===== src/rtl/tmiv_hssaer_word_dec.sv =====
// TMIV word decoder for the HSSAER receive path.
// Stage 1 sorts each measured interval into a data symbol, the delimiter, or
// an invalid code, and registers the result as the raw symbol stream.
// Stage 2 is a HUNT/COLLECT framer. It shifts delimiter-framed data symbols
// into a word and places each finished word in a one-entry valid/ready
// buffer. Error events are counted in a saturating counter.
module tmiv_hssaer_word_dec #(
  parameter  int DW            = 5,
  parameter  int DBITS         = 2,
  parameter  int BIN_BASE      = 2,
  parameter  int BIN_STEP      = 3,
  parameter  int SYMS_PER_WORD = 4,
  parameter  int ECNT_W        = 8,
  localparam int NSYM          = (2 ** DBITS) + 1,
  localparam int SW            = DBITS + 1,
  localparam int WORD_W        = DBITS * SYMS_PER_WORD
) (
  input  logic              clk,
  input  logic              _rst,
  input  logic [DW-1:0]     tmiv_d,
  input  logic              tmiv_st,
  input  logic              tmiv_err,
  output logic [SW-1:0]     tvr_d,
  output logic              tvr_st,
  output logic              tvr_err,
  output logic [WORD_W-1:0] word_d,
  output logic              word_vld,
  input  logic              word_rdy,
  output logic              ovf,
  output logic [ECNT_W-1:0] err_cnt,
  input  logic              err_clr
);

  localparam int CW = (SYMS_PER_WORD > 1) ? $clog2(SYMS_PER_WORD) : 1;

  localparam logic [SW-1:0] SYM_INV   = '1;
  localparam logic [SW-1:0] SYM_DELIM = SW'(2 ** DBITS);
  localparam logic [CW-1:0] CNT_LAST  = CW'(SYMS_PER_WORD - 1);

  // Reject parameter sets where the bins overflow the interval range, where a
  // bin is empty, or where the delimiter would collide with the invalid code.
  generate
    if ((BIN_BASE + NSYM * BIN_STEP > 2 ** DW) || (BIN_STEP < 1) ||
        (BIN_BASE < 0) || (DBITS < 1) || (SYMS_PER_WORD < 2) || (ECNT_W < 1)) begin : g_bad_params
      $error("tmiv_hssaer_word_dec: invalid parameter set");
    end
  endgenerate

  typedef enum logic {
    HUNT,
    COLLECT
  } state_t;

  state_t            state;
  logic [CW-1:0]     cnt;
  logic [WORD_W-1:0] shreg;

  logic [SW-1:0]     sym_nxt;
  logic              is_inv;
  logic              is_delim;
  logic              is_data;
  logic              err_ev;
  logic              frame_err;
  logic              word_done;
  logic              drop;
  logic [WORD_W-1:0] word_new;

  // Bin lookup: compare the interval against every symbol bin's bounds.
  // NOTE: sym_nxt receives a default before the loop. This covers every path
  // through the block, so it stays combinational and no latch is inferred.
  always_comb begin
    sym_nxt = SYM_INV;
    for (int k = 0; k < NSYM; k++) begin
      if ((int'(tmiv_d) >= BIN_BASE + k * BIN_STEP) &&
          (int'(tmiv_d) <  BIN_BASE + (k + 1) * BIN_STEP)) begin
        sym_nxt = SW'(k);
      end
    end
  end

  // Stage 1 register. The raw symbol is held between strobes; strobe and error are plain delays.
  // NOTE: state registers use non-blocking assignments. Every flop then samples its
  // pre-edge inputs, whatever order the blocks are evaluated in.
  always_ff @(posedge clk or negedge _rst) begin
    if (!_rst) begin
      tvr_d   <= '0;
      tvr_st  <= 1'b0;
      tvr_err <= 1'b0;
    end else begin
      tvr_st  <= tmiv_st;
      tvr_err <= tmiv_err;
      if (tmiv_st) begin
        tvr_d <= sym_nxt;
      end
    end
  end

  // Classify the stage-1 symbol and derive the framing and buffer events.
  always_comb begin
    is_inv    = tvr_st && (tvr_d == SYM_INV);
    is_delim  = tvr_st && (tvr_d == SYM_DELIM);
    is_data   = tvr_st && (tvr_d < SYM_DELIM);
    err_ev    = is_inv || tvr_err;
    frame_err = (state == COLLECT) && !err_ev && is_delim && (cnt != '0);
    word_done = (state == COLLECT) && !err_ev && is_data && (cnt == CNT_LAST);
    drop      = word_done && word_vld && !word_rdy;
    word_new  = {shreg[WORD_W-DBITS-1:0], tvr_d[DBITS-1:0]};
  end

  // Framer FSM and one-word output buffer. A word that completes while the
  // buffer is still occupied and not being read is dropped and flagged in ovf.
  always_ff @(posedge clk or negedge _rst) begin
    if (!_rst) begin
      state    <= HUNT;
      cnt      <= '0;
      shreg    <= '0;
      word_d   <= '0;
      word_vld <= 1'b0;
      ovf      <= 1'b0;
    end else begin
      case (state)
        HUNT: begin
          if (!err_ev && is_delim) begin
            state <= COLLECT;
            cnt   <= '0;
          end
        end
        COLLECT: begin
          if (err_ev) begin
            state <= HUNT;
            cnt   <= '0;
          end else if (is_delim) begin
            cnt <= '0;
          end else if (is_data) begin
            shreg <= word_new;
            if (cnt == CNT_LAST) begin
              state <= HUNT;
              cnt   <= '0;
            end else begin
              cnt <= cnt + CW'(1);
            end
          end
        end
        default: begin
          state <= HUNT;
          cnt   <= '0;
        end
      endcase

      if (word_done && (!word_vld || word_rdy)) begin
        word_d   <= word_new;
        word_vld <= 1'b1;
      end else if (word_vld && word_rdy) begin
        word_vld <= 1'b0;
      end

      if (err_clr) begin
        ovf <= 1'b0;
      end else if (drop) begin
        ovf <= 1'b1;
      end
    end
  end

  // Saturating error counter. A clear wins over an event in the same cycle.
  always_ff @(posedge clk or negedge _rst) begin
    if (!_rst) begin
      err_cnt <= '0;
    end else if (err_clr) begin
      err_cnt <= '0;
    end else if ((err_ev || frame_err) && (err_cnt != '1)) begin
      err_cnt <= err_cnt + ECNT_W'(1);
    end
  end

endmodule


===== config.mk =====
export PLATFORM = asap7
export DESIGN_NAME = tmiv_hssaer_word_dec
export DESIGN_NICKNAME = d
export VERILOG_FILES = /design/src/rtl/tmiv_hssaer_word_dec.sv
export SDC_FILE = /design/constraint.sdc
export NUM_CORES = 1
export LEC_CHECK = 0
export BUFFER_PORTS_ARGS = -buffer_cell BUFx3_ASAP7_75t_R
export CORE_UTILIZATION = 50
export CORNER = TC
export CTS_CLUSTER_DIAMETER = 30
export CTS_CLUSTER_SIZE = 20
export DETAILED_ROUTE_END_ITERATION = 10
export PLACE_DENSITY = 0.85
export RECOVER_POWER = 25
export SLEW_MARGIN = 25
export SYNTH_ARGS = -nofsm -noshare
export SYNTH_HDL_FRONTEND = slang
export SYNTH_SLANG_ARGS = --single-unit

===== constraint.sdc =====
# times in ps, capacitances in fF
create_clock -name clk -period 240 [get_ports clk]
set_input_delay 36 -clock clk [delete_from_list [all_inputs] [get_ports clk]]
set_output_delay 36 -clock clk [all_outputs]
set_load 2 [all_outputs]

After elaboration in Yosys (flattened, before gate mapping) --
Cells that the tools add are included.
Word-level totals: ROM bits 0, latch bits 0, bits in registers 32, RAM bits 0, memories 0, output and inout port bits 23, logic and storage cells 86
Operators by class: divide/modulo/power cells 0, reductions and logical operators 31, shift-type cells 0, multipliers 0, equal/unequal tests 6, bitwise logic cells 3, $add $sub $neg 2, mux-type cells 23, $lt $le $gt $ge 11
Operator list (number):
- $logic_and A1 B1 Y1 | 19
- $mux W8 | 2
- $ge A5 B4 Y1 const B | 3
- $lt A5 B4 Y1 const B | 3
- $mux W3 | 5
- $mux W2 | 5
- $mux W1 | 9
- $add A8 B1 Y8 const B | 1
- $ne A8 B8 Y1 const B | 1
- $reduce_bool A2 Y1 | 4
- $eq A3 B3 Y1 const B | 2
- $ge A5 B2 Y1 const B | 1
- $ge A5 B3 Y1 const B | 1
- $lt A5 B3 Y1 const B | 1
- $lt A5 B5 Y1 const B | 1
- $ne A4 B1 Y1 const B | 1
- $pmux W2 S2 | 1
- $reduce_and A4 Y1 | 1
- $logic_not A1 Y1 | 3
- $logic_or A1 B1 Y1 | 3
- $lt A3 B3 Y1 const B | 1
- $not A1 Y1 | 3
- $add A2 B1 Y2 const B | 1
- $eq A2 B2 Y1 const B | 1
- 3 further kinds | 3

Depth between registers and ports, before layout --
Gate-level depths: netlist of run 1.
depth in word-level cells 11, gate-level depth with buffers 7

Worst setup path before layout of run 1 --
Ideal clock, no wire load.
path type register to register, from register cnt[0], to register err_cnt[5], arrival 242.9 ps, path slack -23.1 ps, data required time 219.8 ps, path buffers 1, setup time 20.2 ps, cell stages (with the launch flop) 7, clock period less this slack 263.1 ps, cells stage by stage DFFASRHQNx1 -> AO21x1 -> OR5x1 -> AO21x1 -> BUFx6f -> OAI21x1 -> AND3x2
Between the ends: longest elaborated chain between the ends 5
RTL lines:
- from (decl) | line 55 | logic [CW-1:0] cnt;
- from (signal assigned) | line 140 | cnt <= cnt + CW'(1);
- $reduce_bool A2 Y1 | line 104 | frame_err = (state == COLLECT) && !err_ev && is_delim && (cnt != '0);
- $logic_and A1 B1 Y1 | line 104
- $logic_or A1 B1 Y1 | line 171 | end else if ((err_ev || frame_err) && (err_cnt != '1)) begin
- $logic_and A1 B1 Y1 | line 171
- $reduce_bool A2 Y1 (no line)
- to (signal assigned) | line 172 | err_cnt <= err_cnt + ECNT_W'(1);
- to (decl) | line 30 | output logic [ECNT_W-1:0] err_cnt,
Every way passes these cells. A chain may end at the register's enable or synchronous reset.

Worst setup path after layout of run 1 --
from register state, to register err_cnt[5]
Between the ends: longest elaborated chain between the ends 6
RTL lines:
- from (decl) | line 54 | state_t state;
- from (signal assigned) | line 114 | state <= HUNT;
- from (signal assigned) | line 124 | state <= COLLECT;
- from (signal assigned) | line 130 | state <= HUNT;
- $logic_and A1 B1 Y1 (3 in a row) | line 104
- $logic_or A1 B1 Y1 | line 171
- $logic_and A1 B1 Y1 | line 171
- $reduce_bool A2 Y1 (no line)
Every way passes these cells.

==> results of run 1 <==
worst min path at each step:
stage | slack, ps | start | depth (start not counted) | to
3_5_place_dp | 40 | tmiv_err | 1 | tvr_err
5_1_grt | 0.2 | err_clr | 3 | err_cnt[7]
2_1_floorplan | 15 | _rst | 0 | cnt[0]
6_report | 3 | err_clr | 3 | err_cnt[7]
4_1_cts | 0.9 | tmiv_st | 2 | tvr_st
3_3_place_gp | 40 | tmiv_err | 1 | tvr_err
per-stage QoR:
stage | setup TNS, ps | utilization [%] | cells | hold WS [ps] | setup slack [ps]
3_5_place_dp | -29.95 | 67.02 | 293 | 40.09 | -4.219
6_report | -8.068 | 70.83 | 312 | 3.462 | -3.062
3_3_place_gp | -2.577 | 67.02 | 293 | 40.10 | -1.324
4_1_cts | -4.534 | 70.38 | 310 | 0.8574 | -2.474
5_1_grt | -50.78 | 70.83 | 312 | 0.1952 | -9.443
2_1_floorplan | -180.9 | - | 194 | 14.84 | -20.23
state kept, by name, indices dropped and copies added, names as in the netlist:
register  count
tvr_d         3
tvr_st        1
tvr_err       1
err_cnt       8
ovf           1
word_d        8
shreg         6
cnt           2
word_vld      1
state         1
timing repair:
action	CTS	global route
resized for setup	0	1
pin swaps	2	5
endpoints found under the hold margin	35	1
setup buffers	4	1
gates cloned	1	0
hold buffers	5	1
setup endpoints to repair	13	15
metal layers:
layer  track usage [%]  share of wire, %  up-vias
M7                   0                 0        -
M5               2.658               3.2        0
M1                   -                 -      709
M3               14.86                52      116
M4               3.277                11       19
M6                   0                 0        0
M2               14.40                34     1002
power by group:
| part | switching, mW | leakage (nW) | internal [mW] | total [mW] |
|---|---|---|---|---|
| Clock | 0.0509 | 0.819 | 0.0489 | 0.0998 |
| Sequential | 0.0128 | 4.85 | 0.119 | 0.132 |
| Combinational | 0.0328 | 22.0 | 0.0329 | 0.0657 |
| Total | 0.0964 | 27.7 | 0.201 | 0.297 |
cell type report:
class                           count  area share (%)
Tie cell                           32           4.303
Multi-Input combinational cell     95           29.31
Timing Repair Buffer               65           18.06
Clock buffer                        7           2.196
Sequential cell                    32           37.29
Tap cell                           50           4.482
Inverter                           31           4.348
synthesized netlist by cell type, drive strengths merged:
master and instances:
DFFASRHQN 32, INV 31, OA21 14, NAND2 13, AO21 9, OA211 8
OAI21 8, AOI21 7, OR3 7, AND2 5, AND3 5, BUF 5
NOR2 5, OR4 5, AND4 2, OR2 2, OR5 2, AO32 1
MAJ 1, TIEHI 1
cell families after synthesis:
kind of cell             count (synthesis)  synth area share (%)
AO/OA/AOI/OAI                           47                 21.25
adder cells (fa/ha/maj)                  1                0.5559
buffers and inverters                   36                 8.771
flip-flops                              32                 51.39
other                                    1                0.1853
AND/OR/NAND/NOR                         46                 17.85
worst max-delay path: cells and delay by family (launching register included):
family,cells,cell delay (ps)
flops,1,64
compound gates,3,64
buf+inv,1,23
simple gates,2,74
layout by cell type, fill, tap and decap left out:
master       instances
AND2x2               5
AND3x1               4
AND3x2               1
AND4x1               1
AND4x2               1
AO21x1               9
AO32x1               1
AOI21x1              7
BUFx2               12
BUFx3               53
BUFx6f               5
BUFx8                2
DFFASRHQNx1         32
INVx1               28
INVx2                2
INVx3                1
MAJx2                1
NAND2x1             12
NAND2x2              1
NOR2x1               5
OA211x2              9
OA21x2              14
OAI21x1              8
OR2x2                2
OR3x1                7
OR4x1                5
OR5x1                2
TIEHIx1             32
==> results.md, run 1 <==
* Status: complete, but fails checks
* Failing checks: negative setup slack
* Gpl congestion at 0.5097
* Syn Std Cell Area at 23.61 um^2
* CTS Buf Count at 5
* Crit-path cells: AO21x1 -> OR5x1 -> AO21x1 -> BUFx6f -> OAI21x1 -> AND3x2
* Crit. End Element: flip-flop
* Final wirelength at 432 um
* GRT Residual Overflow at 0
* Total die area at 78.68 um^2
* Tot GR Track Use at 7.202%
* CTS H-tree depth at 2
* Area delta synth->final at 37.80%
* Clock Latency Late Sink at 50 ps
* Vias at 1846
* Post-route clock skew at 3.702 ps
* Hold Vio Cnt, Final at 0
* Worst-path clk slew at 28 ps
* Area of the multi-input gates at 9.535 um^2
* First-pass GRT wire length at 714 um
* Number of max-cap violations at 0
* Chip Width at 8.870 um
* Initial DRC count at 22
* Top cells by area, synth: DFFASRHQNx1 51%, OA21x2 6.1%, INVx1 5.2%, NAND2x1 4.8%, OA211x2 4.0%
* DR vias/cell at 5.917
* I/O Buffers at 33
* Max Fanout on Critical Path at 11
* CP startpoint: state
* Tcrit/Tclk final at 101.3%
* Initial Utilization at 51.40%
* Final setup margin at -3.062 ps
* Root Buffer: BUFx2
* Worst r2r src: state
* Highest clock rate at 4.114 GHz
* Final setup fails at 4
* Leakage at 27.70 nW
* Seq cells post-synth at 32
* Power Density at 9132 mW/mm^2
* CTS sink cnt at 32
* Num ports at 34
* Max Slew Vio Count at 0
* Die height at 8.870 um
* Hold Path Class: input pin to flip-flop
* Area after DPL at 30.78 um^2
* RSZ-0062 raised after global routing: yes
* RR Endpoint: err_cnt[5]
* CTS Buffer Depth at 2
* M4 WL at 47 um
* CP required at 274 ps
* Setup slack, reg-to-reg at -3 ps
* ANT cells at 0
* Minimum clock period at 243.1 ps
* Post-synthesis sequential area ratio at 51.39%
* Reg area at 12.13 um^2
* Core area at 45.93 um^2
* Share of cells above drive strength 1 at 41.60%
* Yosys cell types at 25
* Worst setup SP type: flip-flop
* DR WL M3 at 224 um
* YS warnings at 1
* Drt drc at 0
* Crit path DAT at 277 ps
* Max-Slew Margin vs Limit at 55.66%
* Drt pass-1 iters at 3
* Wl on M2 at 145 um
* Yosys top cell by area: DFFASRHQNx1
* Design area at 32.53 um^2
* Slowest stage cell, crit path: DFFASRHQNx1
* Number of global-route vias before repair at 1676
* Worst vdd ir at 2546 uV
* Largest net degree at the start of global routing at 33
* Post-DP HPWL at 317.4 um
* Routed Antenna Nets at 0
* Area share of the largest cell type after synthesis at 51.39%
* Fin nets at 273
* Max stage delay on crit path at 64 ps
* Cell seen most often among critical-path stages: AO21x1
* Worst slew pin tran at 141.9 ps
* R2R depth at 6
* Crit path kind: flip-flop to flip-flop
* CTS tree: done
* Routed WL per cell at 1.385 um
* Mapped Cells at 163
* Power, Total at 297.0 uW
* Fillers at 245
* Syn Area/Cell at 0.1448 um^2
* Number of cell rows at 25
* Setup crit end: err_cnt[5]
Note: power is estimated with default switching activity, not from simulation.
==> run 2: changes to the inputs <==
--- a/config.mk
+++ b/config.mk
@@ -13,7 +13,9 @@
 export DETAILED_ROUTE_END_ITERATION = 10
 export PLACE_DENSITY = 0.85
 export RECOVER_POWER = 25
+export SKIP_LAST_GASP = 1
 export SLEW_MARGIN = 25
 export SYNTH_ARGS = -nofsm -noshare
 export SYNTH_HDL_FRONTEND = slang
 export SYNTH_SLANG_ARGS = --single-unit
+export TNS_END_PERCENT = 20
==> results.md, run 2 (synthesis results as in run 1) <==
* Root Buffer: BUFx2
* Fin nets at 271
* Worst setup SP type: flip-flop
* Leakage at 26.76 nW
* Hold_sp: word_rdy
* Number of max-cap violations at 0
* CTS tree: done
* WHS at 9.209 ps
* Routed WL per cell at 1.383 um
* Reg area at 12.13 um^2
* Die height at 8.870 um
* Max Slew Vio Count at 0
* Largest net degree at the start of global routing at 33
* Worst slew pin tran at 137.3 ps
* Chip Width at 8.870 um
* Max Fanout on Critical Path at 11
* CTS H-tree depth at 2
* Routed Antenna Nets at 0
* CP required at 275 ps
* Initial Utilization at 51.40%
* R2R depth at 6
* Core area at 45.93 um^2
* Power Density at 9184 mW/mm^2
* Post-route clock skew at 5.503 ps
* First-pass GRT wire length at 719 um
* Final wirelength at 430 um
* Tot GR Track Use at 7.207%
* Crit path DAT at 279 ps
* Clock Latency Late Sink at 53 ps
* Final setup margin at -3.575 ps
* DR WL M3 at 211 um
* Gpl congestion at 0.5070
* Number of cell rows at 25
* Area delta synth->final at 36.07%
* Highest clock rate at 4.106 GHz
* Area after DPL at 30.78 um^2
* Fillers at 247
* M4 WL at 45 um
* Most common cell after layout, fill and taps aside: BUFx3
* RSZ-0062 raised after global routing: yes
* Worst r2r src: state
* Hold Path Class: input pin to flip-flop
* Total die area at 78.68 um^2
* Vias at 1760
* Crit path kind: flip-flop to flip-flop
* Post-DP HPWL at 324 um
* Hold Path Depth at 3
* Crit. End Element: flip-flop
* Tcrit/Tclk final at 101.5%
* Num ports at 34
* Status: complete, but fails checks
* CTS Buf Count at 5
* Final setup fails at 5
* Max-Slew Margin vs Limit at 57.09%
* Failing checks: negative setup slack
* Number of global-route vias before repair at 1683
* CP startpoint: state
* Wl on M2 at 158 um
* I/O Buffers at 33
* DR vias/cell at 5.659
* Design area at 32.12 um^2
* Most frequent cells in the layout: 53 x BUFx3, 32 x DFFASRHQNx1, 32 x TIEHIx1
* Initial DRC count at 51
* ANT cells at 0
* Area of the multi-input gates at 9.477 um^2
* Minimum clock period at 243.6 ps
* Hold Vio Cnt, Final at 0
* Worst-path clk slew at 32 ps
* Pre-CTS setup slack at -3.578 ps
* Share of cells above drive strength 1 at 41.00%
* CTS Buffer Depth at 2
* Worst vdd ir at 3175 uV
* Drt pass-1 iters at 3
* CTS sink cnt at 32
* GRT Residual Overflow at 0
* Biggest regs: err_cnt x8, word_d x8, shreg x6
* Drt drc at 0
==> run 2: cell types whose count changed in the layout (fill, tap and decap cells not counted), sizes merged <==
cell,change
BUF,-3
INV,+2
==> run 2: path summary, 6_finish.rpt <==
path / to / slack, ps
worst min-delay path: word_vld / 9
worst min register to register: shreg[5] / 58
min in group asynchronous: err_cnt[4] / 18
worst max-delay path: err_cnt[5] / -4
worst max register to register: err_cnt[5] / -4
max in group asynchronous: tvr_d[1] / 190
==> run 2: what timing repair did <==
action / 4_1_cts / 5_1_grt
setup buffers: 0 / 0
hold endpoints to repair: 35 / 1
pin swaps: 1 / 1
hold buffers: 6 / 1
gates cloned: 1 / 0
setup endpoints to repair: 12 / 8
gates resized for setup: 0 / 0
==> run 2: layer usage <==
metal | share of wire (%) | track usage [%]
M3 | 49 | 14.24
M6 | 0 | 0
M2 | 37 | 14.84
M5 | 3.3 | 2.879
M7 | 0 | 0
M4 | 10 | 3.436
==> run 2: stage by stage <==
stage / cells / utilization, % / TNS [ps] / total power [mW]
final: 311 / 69.94 / -11.05 / 0.2950
after detailed placement: 295 / 67.02 / -21.51 / 0.1970
after floorplan: 194 / - / -188.4 / 0.1717
after global routing: 311 / 69.94 / -56.64 / 0.3051
after CTS: 310 / 69.81 / -17.52 / 0.2953
after global placement: 295 / 67.02 / 0 / 0.1957
==> run 2: area by class of cell <==
| cell class | count | area share (%) |
|---|---|---|
| inverters | 31 | 4.403 |
| clock inverters | 2 | 0.4993 |
| flip-flops and latches | 32 | 37.77 |
| clock buffers | 6 | 1.770 |
| well taps | 50 | 4.539 |
| repair buffers | 63 | 17.16 |
| multi-input cells | 95 | 29.51 |
| tie cells | 32 | 4.358 |
==> run 2: critical path, cell delays in order, from the launching register on <==
cell and delay (ps):
DFFASRHQNx1 66, AO21x1 25, OR5x1 45, AO21x1 26, BUFx6f 23, OAI21x1 13, AND3x2 28
==> run 2: where the power goes <==
group          switching [mW]  internal (mW)
logic                  0.0324         0.0318
clock network          0.0571         0.0422
registers              0.0128          0.119
total                   0.102          0.193
==> run 3: changes to the inputs <==
--- a/config.mk
+++ b/config.mk
@@ -11,6 +11,7 @@
 export CTS_CLUSTER_DIAMETER = 30
 export CTS_CLUSTER_SIZE = 20
 export DETAILED_ROUTE_END_ITERATION = 10
+export HOLD_SLACK_MARGIN = 12.0
 export PLACE_DENSITY = 0.85
 export RECOVER_POWER = 25
 export SKIP_LAST_GASP = 1
==> results.md, run 3 (synthesis results as in run 1) <==
* Number of global-route vias before repair at 1717
* Core area at 45.93 um^2
* Most common cell after layout, fill and taps aside: BUFx3
* ANT cells at 0
* Final setup fails at 4
* Routed WL per cell at 1.382 um
* Crit-path cells: AO21x1 -> OR5x1 -> AO21x1 -> BUFx6f -> OAI21x1 -> AND3x2
* Fin cells at 314
* First-pass GRT wire length at 726 um
* Cell seen most often among critical-path stages: AO21x1
* I/O Buffers at 33
* Final wirelength at 434 um
* Hold Vio Cnt, Final at 0
* Number of max-cap violations at 0
* CTS sink cnt at 32
* Post-route clock skew at 5.562 ps
* Area delta synth->final at 36.87%
* Fillers at 248
* Hold Path Depth at 4
* Initial Utilization at 51.40%
* Hold Path Class: input pin to flip-flop
* Drt pass-1 iters at 3
* Crit path kind: flip-flop to flip-flop
* Fin nets at 274
* Most frequent cells in the layout: 51 x BUFx3, 32 x DFFASRHQNx1, 32 x TIEHIx1
* Biggest regs: err_cnt x8, word_d x8, shreg x6
* Minimum clock period at 243.5 ps
* Max Slew Vio Count at 0
* Failing checks: negative setup slack
* Initial DRC count at 33
* Highest clock rate at 4.106 GHz
* Leakage at 26.90 nW
* Crit. End Element: flip-flop
* Final setup margin at -3.549 ps
* Share of cells above drive strength 1 at 41.67%
* RSZ-0062 raised after global routing: yes
* Total die area at 78.68 um^2
* CP required at 275 ps
* Largest net degree at the start of global routing at 33
* Max-Slew Margin vs Limit at 56.68%
* Die height at 8.870 um
* Worst-path clk slew at 31 ps
* Max Fanout on Critical Path at 11
* Drt drc at 0
* Post-DP HPWL at 324 um
* Most used routing layer: M2
* Routed Antenna Nets at 0
* Num ports at 34
* Area after DPL at 30.78 um^2
* CTS tree: done
* Tot GR Track Use at 7.273%
* GRT Residual Overflow at 0
* R2R depth at 6
* Worst slew pin tran at 138.6 ps
* Number of cell rows at 25
* CTS Buffer Depth at 2
* M2 Resource Use GR at 14.84%
* Clock Latency Late Sink at 53 ps
* GR Util M3 at 14.45%
* Worst setup SP type: flip-flop
* CTS Buf Count at 5
* DP Cell Count at 295
* Max stage delay on crit path at 66 ps
* Vias at 1777
* Cts repair resizes at 0
* Design area at 32.31 um^2
* Pre-CTS setup slack at -3.578 ps
* Crit path DAT at 279 ps
* DR vias/cell at 5.659
* Chip Width at 8.870 um
* Tcrit/Tclk final at 101.5%
* Worst vdd ir at 3175 uV
* Slowest stage cell, crit path: DFFASRHQNx1
* GR Util M4 at 3.541%
* Power Density at 9147 mW/mm^2
* CTS H-tree depth at 2
* Root Buffer: BUFx2
* Gpl congestion at 0.5070
* Status: complete, but fails checks
==> run 3: changes by cell type in the layout (fill, tap and decap cells not counted), sizes merged <==
cell and delta:
BUF +3
==> run 3: path summary, 6_finish.rpt <==
check                          from         end  slack (ps)
hold reg to reg            shreg[5]    shreg[5]          58
min in group asynchronous      _rst  err_cnt[4]          33
setup reg to reg             cnt[0]  err_cnt[5]          -4
max in group asynchronous      _rst  err_cnt[1]         174
hold / removal              err_clr  err_cnt[7]          19
setup / recovery             cnt[0]  err_cnt[5]          -4
==> run 3: repair_timing <==
item	in CTS	in global routing
cloned	1	0
endpoints found under the hold margin	39	0
endpoints found under the setup margin	12	8
setup buffers	0	0
hold buffers	10	0
pin swaps	1	1
==> run 3: cell type report <==
cell class | count | area [um^2] | share of cell area, %
Clock buffer | 6 | 0.5686 | 1.760
Clock inverter | 2 | 0.1604 | 0.4964
Multi-Input combinational cell | 95 | 9.477 | 29.33
Tap cell | 50 | 1.458 | 4.513
Inverter | 31 | 1.414 | 4.377
Sequential cell | 32 | 12.13 | 37.55
Timing Repair Buffer | 66 | 5.701 | 17.64
Tie cell | 32 | 1.400 | 4.332
==> run 3: routing by layer <==
metal  up-vias  part of all wire, %  wire (um)
M6           0                    0          0
M4          19                   11         46
M5           0                  3.2         14
M2         951                   36        157
M3          95                   50        215
M1         712                    -          -
M7           -                    0          0
==> run 3: worst max-delay path, delay by kind of cell, from the launching register on <==
kind	cells	cell delay (ps)
AOI/OAI and AO/OA	3	65
buffers and inverters	1	23
DFF	1	66
and+or+nand+nor	2	73
==> run 3: where the power goes <==
part / internal [mW] / switching (mW)
logic: 0.0322 / 0.0326
clock network: 0.0422 / 0.0571
registers: 0.119 / 0.0128
total: 0.193 / 0.103
==> run 3: through the flow <==
stage	total power, mW	TNS, ps	hold WS (ps)	utilization, %
final	0.2955	-10.70	18.61	70.35
after global routing	0.3055	-57.39	14.78	70.35
after CTS	0.2964	-17.52	16.09	70.44
after detailed placement	0.1970	-21.51	40.14	67.02
after global placement	0.1957	0	40.08	67.02
after floorplan	0.1717	-188.4	14.84	-
